File: src/rtl/fetcher.sv
// Instruction fetch unit: one outstanding word fetch, next-PC prediction and a circular instruction
// queue read combinationally at the head. Define PREDICTOR_BHT_EN for the 2-bit-counter predictor.
module fetcher #(
    parameter int unsigned IQ_DEPTH = 8,
    parameter int unsigned BHT_BITS = 6
) (
    input  logic        clk,
    input  logic        rst,
    input  logic        rdy,

    output logic        out_mem_req,
    output logic [31:0] out_mem_addr,
    input  logic        in_mem_valid,
    input  logic [31:0] in_mem_inst,

    output logic        out_valid,
    output logic [31:0] out_inst,
    output logic [31:0] out_pc,
    output logic        out_jump_flag,
    input  logic        in_dispatch_ready,

    input  logic        in_rob_clear,
    input  logic [31:0] in_rob_target_pc,

    input  logic        in_bht_update_valid,
    input  logic [31:0] in_bht_update_pc,
    input  logic        in_bht_update_taken
);

    localparam int unsigned PTR_W = $clog2(IQ_DEPTH);
    localparam int unsigned CNT_W = PTR_W + 1;
    localparam logic [CNT_W-1:0] IQ_FULL = CNT_W'(IQ_DEPTH);

    localparam logic [6:0] OP_JAL    = 7'b1101111;
    localparam logic [6:0] OP_BRANCH = 7'b1100011;

    typedef enum logic [0:0] {StIdle, StWait} state_e;

    state_e           state_q;
    logic [31:0]      pc_q;
    logic [PTR_W-1:0] head_q;
    logic [PTR_W-1:0] tail_q;
    logic [CNT_W-1:0] count_q;
    logic             discard_q;

    logic [31:0] iq_inst_q [IQ_DEPTH];
    logic [31:0] iq_pc_q   [IQ_DEPTH];
    logic        iq_jump_q [IQ_DEPTH];

    // Prediction from the returning word

    logic [6:0]  opcode;
    logic [31:0] j_imm;
    logic [31:0] b_imm;
    logic        is_jal;
    logic        is_branch;
    logic        br_taken;
    logic        pred;
    logic [31:0] next_pc;

    assign opcode    = in_mem_inst[6:0];
    assign is_jal    = (opcode == OP_JAL);
    assign is_branch = (opcode == OP_BRANCH);
    assign j_imm     = {{12{in_mem_inst[31]}}, in_mem_inst[19:12], in_mem_inst[20],
                        in_mem_inst[30:21], 1'b0};
    assign b_imm     = {{20{in_mem_inst[31]}}, in_mem_inst[7], in_mem_inst[30:25],
                        in_mem_inst[11:8], 1'b0};

    always_comb begin
        pred    = 1'b0;
        next_pc = pc_q + 32'd4;
        if (is_jal) begin
            pred    = 1'b1;
            next_pc = pc_q + j_imm;
        end else if (is_branch && br_taken) begin
            pred    = 1'b1;
            next_pc = pc_q + b_imm;
        end
    end

`ifdef PREDICTOR_BHT_EN
    localparam int unsigned BHT_SIZE = 2 ** BHT_BITS;

    logic [1:0]          bht_q [BHT_SIZE];
    logic [BHT_BITS-1:0] bht_rd_idx;
    logic [BHT_BITS-1:0] bht_wr_idx;
    logic [1:0]          bht_wr_old;

    assign bht_rd_idx = pc_q[BHT_BITS+1:2];
    assign bht_wr_idx = in_bht_update_pc[BHT_BITS+1:2];
    assign bht_wr_old = bht_q[bht_wr_idx];
    // Registered table: a same-cycle update to the looked-up index is seen only next cycle.
    assign br_taken   = bht_q[bht_rd_idx][1];

    always_ff @(posedge clk) begin
        if (rst) begin
            for (int unsigned i = 0; i < BHT_SIZE; i++) begin
                bht_q[i] <= 2'b01;
            end
        end else if (rdy && in_bht_update_valid) begin
            if (in_bht_update_taken) begin
                if (bht_wr_old != 2'b11) bht_q[bht_wr_idx] <= bht_wr_old + 2'b01;
            end else begin
                if (bht_wr_old != 2'b00) bht_q[bht_wr_idx] <= bht_wr_old - 2'b01;
            end
        end
    end

    logic unused_bht_pc;
    assign unused_bht_pc = ^{in_bht_update_pc[31:BHT_BITS+2], in_bht_update_pc[1:0]};
`else
    // Static rule: backward branches taken.
    assign br_taken = b_imm[31];

    localparam int unsigned UNUSED_BHT_BITS = BHT_BITS;
    logic unused_bht;
    assign unused_bht = ^{in_bht_update_valid, in_bht_update_pc, in_bht_update_taken};
`endif

    // Instruction queue

    logic do_push;
    logic do_pop;

    assign out_valid     = (count_q != '0);
    assign out_inst      = iq_inst_q[head_q];
    assign out_pc        = iq_pc_q[head_q];
    assign out_jump_flag = iq_jump_q[head_q];

    assign do_push = (state_q == StWait) && in_mem_valid && !discard_q && !in_rob_clear;
    assign do_pop  = out_valid && in_dispatch_ready && !in_rob_clear;

    always_ff @(posedge clk) begin
        if (!rst && rdy && do_push) begin
            iq_inst_q[tail_q] <= in_mem_inst;
            iq_pc_q[tail_q]   <= pc_q;
            iq_jump_q[tail_q] <= pred;
        end
    end

    // Fetch FSM, pointers and count

    always_ff @(posedge clk) begin
        if (rst) begin
            state_q      <= StIdle;
            pc_q         <= '0;
            head_q       <= '0;
            tail_q       <= '0;
            count_q      <= '0;
            discard_q    <= 1'b0;
            out_mem_req  <= 1'b0;
            out_mem_addr <= '0;
        end else if (rdy) begin
            if (in_rob_clear) begin
                head_q  <= '0;
                tail_q  <= '0;
                count_q <= '0;
                pc_q    <= in_rob_target_pc;
                if (state_q == StWait) begin
                    if (in_mem_valid) begin
                        state_q     <= StIdle;
                        out_mem_req <= 1'b0;
                        discard_q   <= 1'b0;
                    end else begin
                        // The outstanding fetch cannot be cancelled; drop it when it lands.
                        discard_q <= 1'b1;
                    end
                end
            end else begin
                if (do_push) tail_q <= tail_q + PTR_W'(1);
                if (do_pop)  head_q <= head_q + PTR_W'(1);
                if (do_push && !do_pop) begin
                    count_q <= count_q + CNT_W'(1);
                end else if (!do_push && do_pop) begin
                    count_q <= count_q - CNT_W'(1);
                end

                unique case (state_q)
                    StIdle: begin
                        if (count_q < IQ_FULL) begin
                            state_q      <= StWait;
                            out_mem_req  <= 1'b1;
                            out_mem_addr <= pc_q;
                        end
                    end
                    StWait: begin
                        if (in_mem_valid) begin
                            state_q     <= StIdle;
                            out_mem_req <= 1'b0;
                            discard_q   <= 1'b0;
                            if (!discard_q) pc_q <= next_pc;
                        end
                    end
                    default: state_q <= StIdle;
                endcase
            end
        end
    end

endmodule
File: config.mk
export PLATFORM = ihp-sg13g2
export DESIGN_NAME = fetcher
export DESIGN_NICKNAME = d
export VERILOG_FILES = /design/src/rtl/fetcher.sv
export SDC_FILE = /design/constraint.sdc
export NUM_CORES = 1
export LEC_CHECK = 0
export BUFFER_PORTS_ARGS = -buffer_cell sg13g2_buf_2
export CORE_UTILIZATION = 60
export CTS_CLUSTER_DIAMETER = 100
export CTS_CLUSTER_SIZE = 7
export DETAILED_ROUTE_END_ITERATION = 8
export PLACE_DENSITY_LB_ADDON = 0.05
export SLEW_MARGIN = 20
export SYNTH_ARGS = -nofsm -noshare
export SYNTH_HDL_FRONTEND = slang
export SYNTH_SLANG_ARGS = --single-unit
export TNS_END_PERCENT = 30
File: constraint.sdc
create_clock -name clk -period 4.7 [get_ports clk]
set_input_delay 0.47 -clock clk [delete_from_list [all_inputs] [get_ports clk]]
set_output_delay 0.47 -clock clk [all_outputs]
set_load 0.01 [all_outputs]
# Word level (Yosys, flattened, before mapping)

Memory sizes are Yosys's and may differ from the RTL's. A register that Yosys moved wholly into a read port is not among the register bits.
Cells that the tools add are included.

Muxes and demuxes: 37
Add/subtract/negate cells: 7
Order comparisons: 1
Equality and inequality tests: 5
Bitwise logic cells: 2
Shift-type cells: 0
Div/mod/pow operators: 0
Multipliers: 0
Reductions and logical operators: 28

Operators by type and width:

| operator                                              | count |
|---|---|
| two-way mux 32 bit                                    | 6 |
| adder 32 bit                                          | 2 |
| adder 32 x 3 -> 32 bit, second input constant         | 1 |
| two-way mux 3 bit                                     | 10 |
| two-way mux 1 bit                                     | 16 |
| == test 7 bit, second input constant                  | 2 |
| two-way mux 4 bit                                     | 3 |
| logical AND 1 bit                                     | 10 |
| AND reduction 4 bit                                   | 2 |
| nonzero test 2 bit                                    | 4 |
| adder 3 x 1 -> 3 bit, second input constant           | 2 |
| AND reduction 2 bit                                   | 3 |
| AND reduction 3 bit                                   | 2 |
| zero test 1 bit                                       | 5 |
| adder 4 x 1 -> 4 bit, second input constant           | 1 |
| < comparator 4 bit, second input constant             | 1 |
| one-hot mux 1 bit (2 select lines)                    | 2 |
| nonzero test 4 bit                                    | 1 |
| subtractor 4 x 1 -> 4 bit, second input constant      | 1 |
| inequality test 3 bit, second input constant          | 1 |
| nonzero test 3 bit                                    | 1 |
| inequality test 2 x 1 -> 1 bit, second input constant | 1 |
| inequality test 2 bit, second input constant          | 1 |
| inverter 1 bit                                        | 2 |

ROM bits: 0
Latch bits: 0
Flip-flop bits (word level): 77
Output and inout port bits: 99
Memories: 3
Memory bits (writable): 520

Memories:

| memory    | depth | bits a word | read ports | clocked after Yosys merged registers in | wr ports | line | source |
|---|---|---|---|---|---|---|---|
| iq_inst_q | 8     | 32          | 1          | 1                                       | 1        | 46   | `logic [31:0] iq_inst_q [IQ_DEPTH];` |
| iq_pc_q   | 8     | 32          | 1          | 1                                       | 1        | 47   | `logic [31:0] iq_pc_q [IQ_DEPTH];` |
| iq_jump_q | 8     | 1           | 1          | 1                                       | 1        | 48   | `logic iq_jump_q [IQ_DEPTH];` |

# Depth between registers and ports, before layout

Gate-level depths: netlist (run 1).

Depth in word-level cells: 8
Gate-level depth with buffers: 16
Mapped depth without buffers: 11

# Worst setup path before layout (run 1)

OpenSTA, ideal clock, no wires.

Path type: input to register
From: input in_mem_inst[8]
To: register pc_q[25]
Required time: 4.582 ns
Stages on the path: 14
Buffers on the path: 3
Arrival: 2.138 ns
Setup time: 0.118 ns
Slack: 2.444 ns
Cell sequence: buf_16 > nand3_1 > a221oi_1 > or2_2 > buf_8 > nand2_2 > a221oi_1 > or3_1 > buf_8 > and4_2 > o21ai_1 > a221oi_1 > or4_1 > and3_1

Longest elaborated chain between the ends: 7

RTL lines:

| element              | line | source |
|---|---|---|
| from (decl)          | 14   | `input logic [31:0] in_mem_inst,` |
| adder 32 bit         | 77   | `next_pc = pc_q + b_imm;` |
| two-way mux 32 bit   | 75   | `end else if (is_branch && br_taken) begin` |
| two-way mux 32 bit   | 72   | `if (is_jal) begin` |
| two-way mux 32 bit   | 191  | `if (!discard_q) pc_q <= next_pc;` |
| two-way mux 32 bit   | 187  | `if (in_mem_valid) begin` |
| two-way mux 32 bit   | 178  | `unique case (state_q)` |
| two-way mux 32 bit   | 154  | `if (in_rob_clear) begin` |
| to (signal assigned) | 158  | `pc_q <= in_rob_target_pc;` |
| to (signal assigned) | 191  |  |
| to (decl)            | 40   | `logic [31:0] pc_q;` |

Every way passes these cells. The select of a mux whose other input is x is not followed.
A chain may end at the register's enable or synchronous reset.

# Worst setup path after layout (run 1)

From: register state_q
To: memory iq_pc_q[3][1]

Longest elaborated chain between the ends: 6

RTL lines:

| element                                 | line | source |
|---|---|---|
| from (decl)                             | 39   | `state_e state_q;` |
| from (signal assigned)                  | 145  | `state_q <= StIdle;` |
| from (signal assigned)                  | 161  | `state_q <= StIdle;` |
| from (signal assigned)                  | 181  | `state_q <= StWait;` |
| logical AND 1 bit (3 in a row)          | 130  | `assign do_push = (state_q == StWait) && in_mem_valid && !discard_q && !in_rob_clear;` |
| logical AND 1 bit                       | 134  | `if (!rst && rdy && do_push) begin` |
| two-way mux 1 bit                       | 134  |  |
| two-way mux 1 bit (not written as such) | 136  | `iq_pc_q[tail_q] <= pc_q;` |
| to (decl)                               | 47   |  |

Every way passes these cells.

==> results of run 1 <==
## cells in the mapped netlist (2+ instances only)
library cell | instances | area share
a21o_1 | 19 | 0.0043
a21oi_1 | 108 | 0.017
a221oi_1 | 36 | 0.0093
a22oi_1 | 30 | 0.0058
and2_1 | 22 | 0.0035
and3_1 | 11 | 0.0025
and4_1 | 6 | 0.0015
buf_1 | 239 | 0.031
buf_16 | 2 | 0.0016
buf_2 | 63 | 0.010
buf_4 | 17 | 0.0044
buf_8 | 9 | 0.0038
dfrbpq_1 | 600 | 0.52
inv_1 | 49 | 0.0047
mux2_1 | 372 | 0.12
mux4_1 | 130 | 0.088
nand2_1 | 378 | 0.049
nand2b_1 | 9 | 0.0014
nand3_1 | 53 | 0.0085
nand3b_1 | 5 | 0.0011
nand4_1 | 19 | 0.0037
nor2_1 | 126 | 0.016
nor2b_1 | 5 | 0.00081
nor3_1 | 42 | 0.0068
nor3_2 | 5 | 0.0014
nor4_1 | 21 | 0.0041
nor4_2 | 3 | 0.0012
o21ai_1 | 341 | 0.055
or2_1 | 21 | 0.0034
or3_1 | 3 | 0.00068
or4_1 | 9 | 0.0023
xnor2_1 | 40 | 0.010
xor2_1 | 17 | 0.0044
## power breakdown
group / total [W] / internal, W / switching (W)
sequential: 0.00709 / 0.00704 / 0.0000471
clock: 0.00509 / 0.00348 / 0.00161
combinational: 0.000682 / 0.000267 / 0.000414
total: 0.0129 / 0.0108 / 0.00207
## per-layer routing
| metal | up-vias | part of all wire | GRT usage |
|---|---|---|---|
| Metal2 | 10800 | 0.51 | 0.303 |
| Metal4 | 12 | 0.031 | 0.00243 |
| Metal3 | 666 | 0.46 | 0.218 |
| Metal5 | - | 0.0010 | 0 |
| Metal1 | 11700 | - | - |
## cell type report
class                   instances  area [um^2]  area share
clock buffers                 113         5130      0.0766
clock inverters                 1         7.26    0.000108
inverters                      49          267     0.00398
multi-input cells            1835        23800       0.356
flip-flops and latches        600        29400       0.439
tie cells                     600         4350      0.0651
repair buffers                502         3970      0.0593
## final timing paths
check / end / from / slack [ns]
worst min-delay path: iq_inst_q[2][25]$_DFFE_PP_ / iq_inst_q[2][25]$_DFFE_PP_ / 0.28
worst max-delay path: iq_pc_q[3][1]$_DFFE_PP_ / state_q$_SDFFE_PP0P_ / 1.59
worst max register to register: iq_pc_q[3][1]$_DFFE_PP_ / state_q$_SDFFE_PP0P_ / 1.59
worst min register to register: iq_inst_q[2][25]$_DFFE_PP_ / iq_inst_q[2][25]$_DFFE_PP_ / 0.28
## stage by stage
stage	utilization	instance area, um^2
finish	0.724	66900
global route	0.724	66900
CTS	0.724	66900
detailed placement	0.668	61800
global placement	0.668	61800
floorplan	-	60700
## critical path, cell delays in order (launching register included)
cell	delay [ns]
dfrbpq_1	0.21
inv_1	0.09
nor2_1	0.12
nand3_1	0.24
nor2_1	0.40
buf_1	0.27
nand4_1	0.74
buf_2	0.29
buf_1	0.21
buf_1	0.23
mux2_1	0.19
## cells in the final DEF, fill, tap and decap left out, types with 17 or more instances in the layout
cell	Yosys	final
a21o_1	19	19
a21oi_1	108	108
a221oi_1	36	36
a22oi_1	30	30
and2_1	22	22
buf_1	239	324
buf_16	2	113
buf_2	63	177
dfrbpq_1	600	600
inv_1	49	49
mux2_1	372	372
mux4_1	130	130
nand2_1	378	378
nand3_1	53	53
nand4_1	19	19
nor2_1	126	126
nor3_1	42	42
nor4_1	21	21
o21ai_1	341	341
or2_1	21	21
tiehi	1	600
xnor2_1	40	40
xor2_1	17	17
## cell families (layout without fill, tap and decap cells)
| logic type | after synthesis | count (layout) |
|---|---|---|
| DFF | 600 | 600 |
| muxes | 502 | 502 |
| and+or+nand+nor | 742 | 742 |
| buffers and inverters | 379 | 665 |
| AOI/OAI and AO/OA | 534 | 534 |
| other | 1 | 600 |
| xor gates and xnor gates | 57 | 57 |
## sequential cells by signal, summed over array words and instances, names as in the netlist, named ones only
| name | count |
|---|---|
| iq_pc_q | 256 |
| discard_q | 1 |
| count_q | 4 |
| pc_q | 32 |
| head_q | 3 |
| state_q | 1 |
| out_mem_addr | 32 |
| iq_jump_q | 8 |
| iq_inst_q | 256 |
| out_mem_req | 1 |
| tail_q | 3 |
==> results.tsv, run 1 <==
stage	metric	value	unit
synthesis	synthMuxAreaShare	0.208	
status	failed_checks	fanout limit	
synthesis	synth_warnings	1	
setup_path	crit_required	4.92	ns
clocking	insertion_delay	0.35	ns
synthesis	ys.flop_type	dfrbpq_1	
timing	setup_viol	0	
route	route.metal3.wl	54000	um
timing	skew	0.0187	ns
synthesis	synth_xor_area_frac	0.0147	
route	dr_wl_metal4	3660	um
timing	relSlewSlack	0.660	
timing	drv_fanout	1	
place	portBuffers	168	
timing	hold_ws	0.282	ns
place	dp_hpwl	90900	um
clocking	ctsHtreeMaxLevel	4	
final_layout	nFillCells	3940	
final_layout	layout.nets	3795	
clocking	numCtsBuffers	103	
die	die_w	341	um
die	tap_cells	0	
die	dieArea	117000	um^2
global_routing	grt_max_degree	17	
die	fp.dieH	341	um
route	routed_wl	117000	um
timing	rsz0062_at_grt	false	
synthesis	synth_area_per_cell	20.0	um^2
timing	worst_pin_slew	0.854	ns
final_layout	drive_gt1_frac	0.0822	
synthesis	synth_compound_area_frac	0.0916	
final_layout	area_growth	18.8	%
clocking	clkSlewWorstSetupHoldPaths	0.02	ns
timing	finalSetupTns	0	ns
synthesis	netlist_area	56300	um^2
die	core_area	92500	um^2
die	initial_core_util	0.609	
final_layout	diodes	0	
route	drc	0	
setup_path	worstSetupEndpointType	flop	
clocking	postCtsSetupBuffers	0	
synthesis	seq_area_frac_synth	0.522	
setup_path	critPathMaxFanout	8	
place	dpl_worst_slack	1.52	ns
timing	max_clock_freq	321	MHz
synthesis	synth-seq-cells	600	
clocking	clock-root-buffer	buf_16	
timing	fin_ws	1.59	ns
power_and_ir_drop	power	0.0129	W
job	maxCapViolations	0	
setup_path	worstSetupStartpointType	flop	
timing	hold_violations	0	
route	metal2Wirelength	59200	um
route	drt_pre_antenna_iters	5	
power_and_ir_drop	powerDensity	192	nW/um^2
timing	slew_viol_final	0	
global_routing	globalRouteTotalUtil	0.129	
clocking	clock_sinks	600	
status	status	finished with violations	
place	gp_congestion	0.537	
synthesis	synth_simple_gate_area_frac	0.109	
clocking	cts_max_path_buffers	3	
route	routedWlPerCell	31.6	um
synthesis	synth_comb_area_leader	multiplexers	
route	num_vias	23200	
global_routing	grt_pass1_vias	24300	
final_layout	stdcell_count	3700	
die	io_pins	203	
global_routing	grt-ovfl-total	0	
route	drt-vias-per-instance	6.27	
clocking	cts_resized	0	
global_routing	antenna_found_initial	0	
setup_path	arrival	3.33	ns
power_and_ir_drop	ir_drop	0.00322	V
die	fp-row-count	80	
synthesis	syn_inst	2815	
setup_path	reg2reg_depth	10	
power_and_ir_drop	leakagePower	2030	nW
synthesis	yosysUniqueCellTypes	38	
timing	period_needed	3.11	ns
min_path	hold_depth	2	
clocking	cts_tree	built	
global_routing	grt_pass1_wl	177000	um
clocking	postCtsHoldBufs	0	
min_path	hp-class	reg -> reg	
route	drtIter0Drc	1459	
place	dp_cells	3586	
setup_path	critPathKind	reg -> reg	
route	drt.antenna.violating_nets	0	
timing	fin_crit_sh	0.663	
Power figures use the tool's default switching activity.
==> run 2: changes to the inputs <==
- CORE_UTILIZATION: 60 -> 55
- clock period: 4.7 -> 2.57 ns (I/O delays scaled with it)
==> run 2 against run 1 <==
The flow still finishes with violations (fanout limit). Sequential share of layout area fell by 0.57 points. Sequential cell count did not move. Via count fell by 0.41%. Largest power group unchanged. Highest routed layer unchanged.
==> results.tsv, run 2 (synthesis gave the netlist of run 1 again) <==
stage	metric	value	unit
status	status	finished with violations	
status	failed_checks	fanout limit	
die	tap_cells	0	
power_and_ir_drop	powerDensity	348	nW/um^2
timing	fin_crit_sh	0.945	
power_and_ir_drop	ir_drop	0.0143	V
clocking	numCtsBuffers	103	
setup_path	reg2reg_from	pc_q[9]$_SDFFE_PP0P_	
setup_path	r2r-end	pc_q[29]$_SDFFE_PP0P_	
die	core_area	102000	um^2
route	routedWlPerCell	31.8	um
final_layout	layout.area.seq	29400	um^2
route	drt.antenna.violating_nets	0	
setup_path	arrival	2.64	ns
clocking	clock_sinks	600	
place	post_dp_cell_area	62700	um^2
route	num_vias	23100	
clocking	postCtsSetupBuffers	0	
timing	relSlewSlack	0.745	
final_layout	drive_gt1_frac	0.0970	
die	initial_core_util	0.555	
setup_path	cp_slowest_cell	a221oi_1	
timing	drv_fanout	1	
min_path	hold_end	pc_q[0]$_SDFFE_PP0P_	
job	maxCapViolations	0	
global_routing	grt-ovfl-total	0	
setup_path	worstSetupEndpointType	flop	
setup_path	path_cells	buf_1 -> nor2_1 -> nor3_1 -> a21o_1 -> nor3_2 -> a221oi_1 -> buf_1 -> nor3_2 -> a21oi_1 -> nor2_1 -> mux2_1 -> a221oi_1 -> nor4_1	
setup_path	critPathMaxFanout	7	
die	dieArea	126000	um^2
min_path	hp-class	in -> reg	
final_layout	layout.nets	3868	
min_path	hold_depth	3	
final_layout	fin_area	67800	um^2
clocking	clkSlewWorstSetupHoldPaths	0.02	ns
die	fp.dieH	355	um
global_routing	grt_pass1_wl	180000	um
final_layout	final_cell_mix	dfrbpq_1 (600), tiehi (600), nand2_1 (378), mux2_1 (372), o21ai_1 (341)	
timing	setup_viol	0	
final_layout	nFillCells	4698	
route	drc	0	
route	drt_pre_antenna_iters	5	
die	fp-row-count	84	
min_path	hp-start	in_rob_target_pc[0]	
clocking	postCtsHoldBufs	0	
setup_path	reg2reg_slack	0.14	ns
clocking	insertion_delay	0.36	ns
setup_path	worstSetupStartpointType	flop	
route	routed_wl	120000	um
setup_path	crit_required	2.78	ns
clocking	cts_max_path_buffers	3	
route	drt-vias-per-instance	6.13	
global_routing	grt_pass1_vias	24500	
clocking	ctsHtreeMaxLevel	4	
timing	max_clock_freq	412	MHz
die	io_pins	203	
global_routing	globalRouteTotalUtil	0.122	
final_layout	top_regs	iq_inst_q x256, iq_pc_q x256	
clocking	cts_resized	0	
clocking	cts_tree	built	
setup_path	critPathKind	reg -> reg	
power_and_ir_drop	leakagePower	2540	nW
timing	finalSetupTns	0	ns
final_layout	multi_input_area	23800	um^2
place	portBuffers	168	
timing	period_needed	2.43	ns
clocking	clock-root-buffer	buf_16	
final_layout	diodes	0	
global_routing	grt_max_degree	17	
die	die_w	355	um
final_layout	area_growth	20.4	%
setup_path	max_stage_delay	0.28	ns
timing	rsz0062_at_grt	false	
place	gp_congestion	0.579	
timing	skew	0.0330	ns
timing	hold_violations	0	
global_routing	antenna_found_initial	0	
timing	slew_viol_final	0	
setup_path	reg2reg_depth	13	
route	drtIter0Drc	1317	
timing	worst_pin_slew	0.638	ns
place	dp_hpwl	94100	um
-- run 2: cell count changes in the layout (fill, tap and decap cells not counted) --
cell	change
buf_1	+11
buf_2	+36
buf_4	+16
buf_8	+10
-- run 2: worst max-delay path: cells and delay by family, from the launching register on --
kind	cells	cell delay, ns
flops	1	0.24
compound gates	4	0.78
buf+inv	2	0.25
simple gates	6	0.84
mux	1	0.18
-- run 2: cell type report --
type                    instances  area share
clock buffers                 113      0.0756
flip-flops and latches        600       0.433
repair buffers                575      0.0715
multi-input cells            1835       0.351
tie cells                     600      0.0642
inverters                      49     0.00393
clock inverters                 1    0.000107
-- run 2: metrics by stage --
step	std cells	worst slack, ns	util	total power [W]	hold WS (ns)
floorplan	3414	0.527	-	0.0139	0.262
global placement	3659	0.153	0.618	0.0143	0.271
detailed placement	3659	0.123	0.618	0.0143	0.276
CTS	3773	0.226	0.668	0.0236	0.0425
global route	3773	0.0187	0.668	0.0241	0.0557
finish	3773	0.142	0.668	0.0236	0.0912
-- run 2: worst max-delay path by stage --
stage | startpoint | to | slack [ns] | cells past startpoint
detailed placement | in_mem_inst[8] | pc_q[29]$_SDFFE_PP0P_ | 0.12 | 12
floorplan | in_mem_inst[8] | pc_q[25]$_SDFFE_PP0P_ | 0.53 | 14
CTS | pc_q[9]$_SDFFE_PP0P_ | pc_q[21]$_SDFFE_PP0P_ | 0.23 | 11
global placement | in_mem_inst[8] | pc_q[19]$_SDFFE_PP0P_ | 0.15 | 13
finish | pc_q[9]$_SDFFE_PP0P_ | pc_q[29]$_SDFFE_PP0P_ | 0.14 | 13
global route | pc_q[9]$_SDFFE_PP0P_ | pc_q[21]$_SDFFE_PP0P_ | 0.02 | 11
-- run 2: where the power goes --
part / total, W / switching, W / internal (W)
Clock: 0.00937 / 0.00299 / 0.00637
Sequential: 0.0130 / 0.0000866 / 0.0129
Combinational: 0.00126 / 0.000765 / 0.000495
-- run 2: metal layers --
layer / track usage / wire (um) / up-vias
Metal1: - / - / 11900
Metal2: 0.274 / 58000 / 10700
Metal3: 0.218 / 58600 / 544
Metal4: 0.00221 / 3070 / 25
Metal5: 0 / 176 / -
==> run 3: changes to the inputs <==
- clock period: 2.57 -> 2 ns (I/O delays scaled with it)
==> run 3 against run 2 <==
The flow finishes with violations (fanout limit, setup timing). Sequential cell count stayed put. Highest routed layer unchanged. Largest power group unchanged. Via count is 3.9% higher. Critical endpoint is now pc_q[21]$_SDFFE_PP0P_. Count of clock-buffer cells in the layout is the same. Sequential power rose by 28%. First-iteration DRC count rose by 1.1%. Non-clock buffer count up 142.
==> results.tsv, run 3 (synthesis gave the netlist of run 1 again) <==
stage	metric	value	unit
status	status	finished with violations	
status	failed_checks	fanout limit, setup timing	
die	io_pins	203	
clocking	cts_tree	built	
setup_path	critPathKind	reg -> reg	
die	initial_core_util	0.555	
timing	hold_violations	0	
route	dr_wl_metal4	4560	um
route	drc	0	
route	num_vias	24000	
timing	skew	0.0142	ns
setup_path	crit_required	2.21	ns
final_layout	fin_util	0.684	
timing	slew_viol_final	0	
final_layout	final_common_cell	tiehi	
global_routing	globalRouteTotalUtil	0.126	
route	routed.top_layer	Metal5	
route	metal2Wirelength	59000	um
final_layout	final_cell_mix	tiehi (600), dfrbpq_1 (592), buf_1 (411), nand2_1 (376), mux2_1 (372)	
setup_path	arrival	2.34	ns
timing	rsz0062_at_grt	true	
route	routedWlPerCell	31.8	um
power_and_ir_drop	powerDensity	439	nW/um^2
route	drt.antenna.violating_nets	0	
clocking	ctsHtreeMaxLevel	4	
setup_path	startpoint	pc_q[7]$_SDFFE_PP0P_	
timing	relSlewSlack	0.823	
die	fp-row-count	84	
place	gp_congestion	0.562	
power_and_ir_drop	leakagePower	2460	nW
timing	drv_fanout	1	
final_layout	layout.area.seq	29400	um^2
route	drt-vias-per-instance	6.13	
job	maxCapViolations	0	
place	portBuffers	168	
timing	fin_crit_sh	1.06	
die	tap_cells	0	
clocking	cts_max_path_buffers	3	
global_routing	grt_pass1_vias	25000	
setup_path	reg2reg_from	pc_q[7]$_SDFFE_PP0P_	
setup_path	critPathMaxFanout	4	
die	core_area	102000	um^2
timing	setup_viol	18	
global_routing	grt_pass1_wl	185000	um
timing	worst_pin_slew	0.445	ns
final_layout	diodes	0	
route	route.metal3.wl	60700	um
final_layout	area_growth	23.3	%
final_layout	nFillCells	4660	
die	fp.dieH	355	um
place	dp_hpwl	97100	um
timing	hold_ws	0.0739	ns
global_routing	antenna_found_initial	0	
clocking	insertion_delay	0.35	ns
timing	fin_ws	-0.128	ns
min_path	hp-start	in_rob_target_pc[27]	
route	drtIter0Drc	1332	
setup_path	reg2reg_slack	-0.13	ns
setup_path	worstSetupEndpointType	flop	
timing	max_clock_freq	470	MHz
clocking	numCtsBuffers	103	
die	dieArea	126000	um^2
final_layout	multi_input_area	24000	um^2
min_path	hp-class	in -> reg	
clocking	clock-root-buffer	buf_16	
die	die_w	355	um
route	drt_pre_antenna_iters	5	
route	routed_wl	124000	um
final_layout	top_regs	iq_inst_q x256, iq_pc_q x256	
clocking	clock_sinks	600	
clocking	clkSlewWorstSetupHoldPaths	0.03	ns
setup_path	worstSetupStartpointType	flop	
timing	period_needed	2.13	ns
global_routing	grt-ovfl-total	0	
final_layout	layout.nets	4010	
final_layout	drive_gt1_frac	0.121	
power_and_ir_drop	ir_drop	0.00626	V
timing	finalSetupTns	-0.900	ns
global_routing	grt_max_degree	17	
==> run 3: layer usage <==
layer   GRT usage  up-vias
Metal5          0        -
Metal4    0.00432       47
Metal3      0.225      706
Metal2      0.280    11100
Metal1          -    12200
==> run 3: cell type report <==
type                    count  share of cell area
inverters                  49             0.00387
tie cells                 600              0.0627
flip-flops and latches    600               0.423
clock inverters             2            0.000157
clock buffers             113              0.0738
repair buffers            717              0.0900
multi-input cells        1835               0.346
==> run 3: timing repair <==
item / in CTS / in global routing
resized for setup: 26 / 47
endpoints found under the hold margin: 1 / 0
endpoints found under the setup margin: 16 / 52
hold buffers: 1 / 0
pin swaps: 26 / 38
setup buffers: 23 / 12
==> run 3: report_power, final <==
group | switching, W | internal [W] | total, W
registers | 0.000101 | 0.0166 | 0.0167
logic | 0.00104 | 0.000710 | 0.00176
clock network | 0.00386 | 0.00819 | 0.0120
==> run 3: through the flow <==
stage	total power (W)	setup WS, ns	area [um^2]	instances
global route	0.0311	-0.220	69500	3916
global placement	0.0184	-0.200	63700	3770
finish	0.0305	-0.128	69500	3916
detailed placement	0.0184	-0.262	63700	3770
CTS	0.0304	-0.0569	69200	3908
floorplan	0.0178	0.00380	60700	3414
==> run 3: worst max-delay path, stage by stage, from the launching register on <==
cell and delay (ns):
dfrbpq_2 0.21, xnor2_1 0.13, nor4_2 0.20, nand4_1 0.19
o21ai_1 0.15, o21ai_1 0.16, o21ai_1 0.17, and2_1 0.17
nor4_1 0.06, nor4_2 0.17, buf_2 0.13, mux2_1 0.16
nor4_2 0.09
==> run 3: path summary, 6_finish.rpt <==
kind                              end  cells past startpoint
max             pc_q[21]$_SDFFE_PP0P_                     12
max reg2reg     pc_q[21]$_SDFFE_PP0P_                     12
min             pc_q[27]$_SDFFE_PP0P_                      3
min reg2reg  iq_pc_q[7][30]$_DFFE_PP_                      2
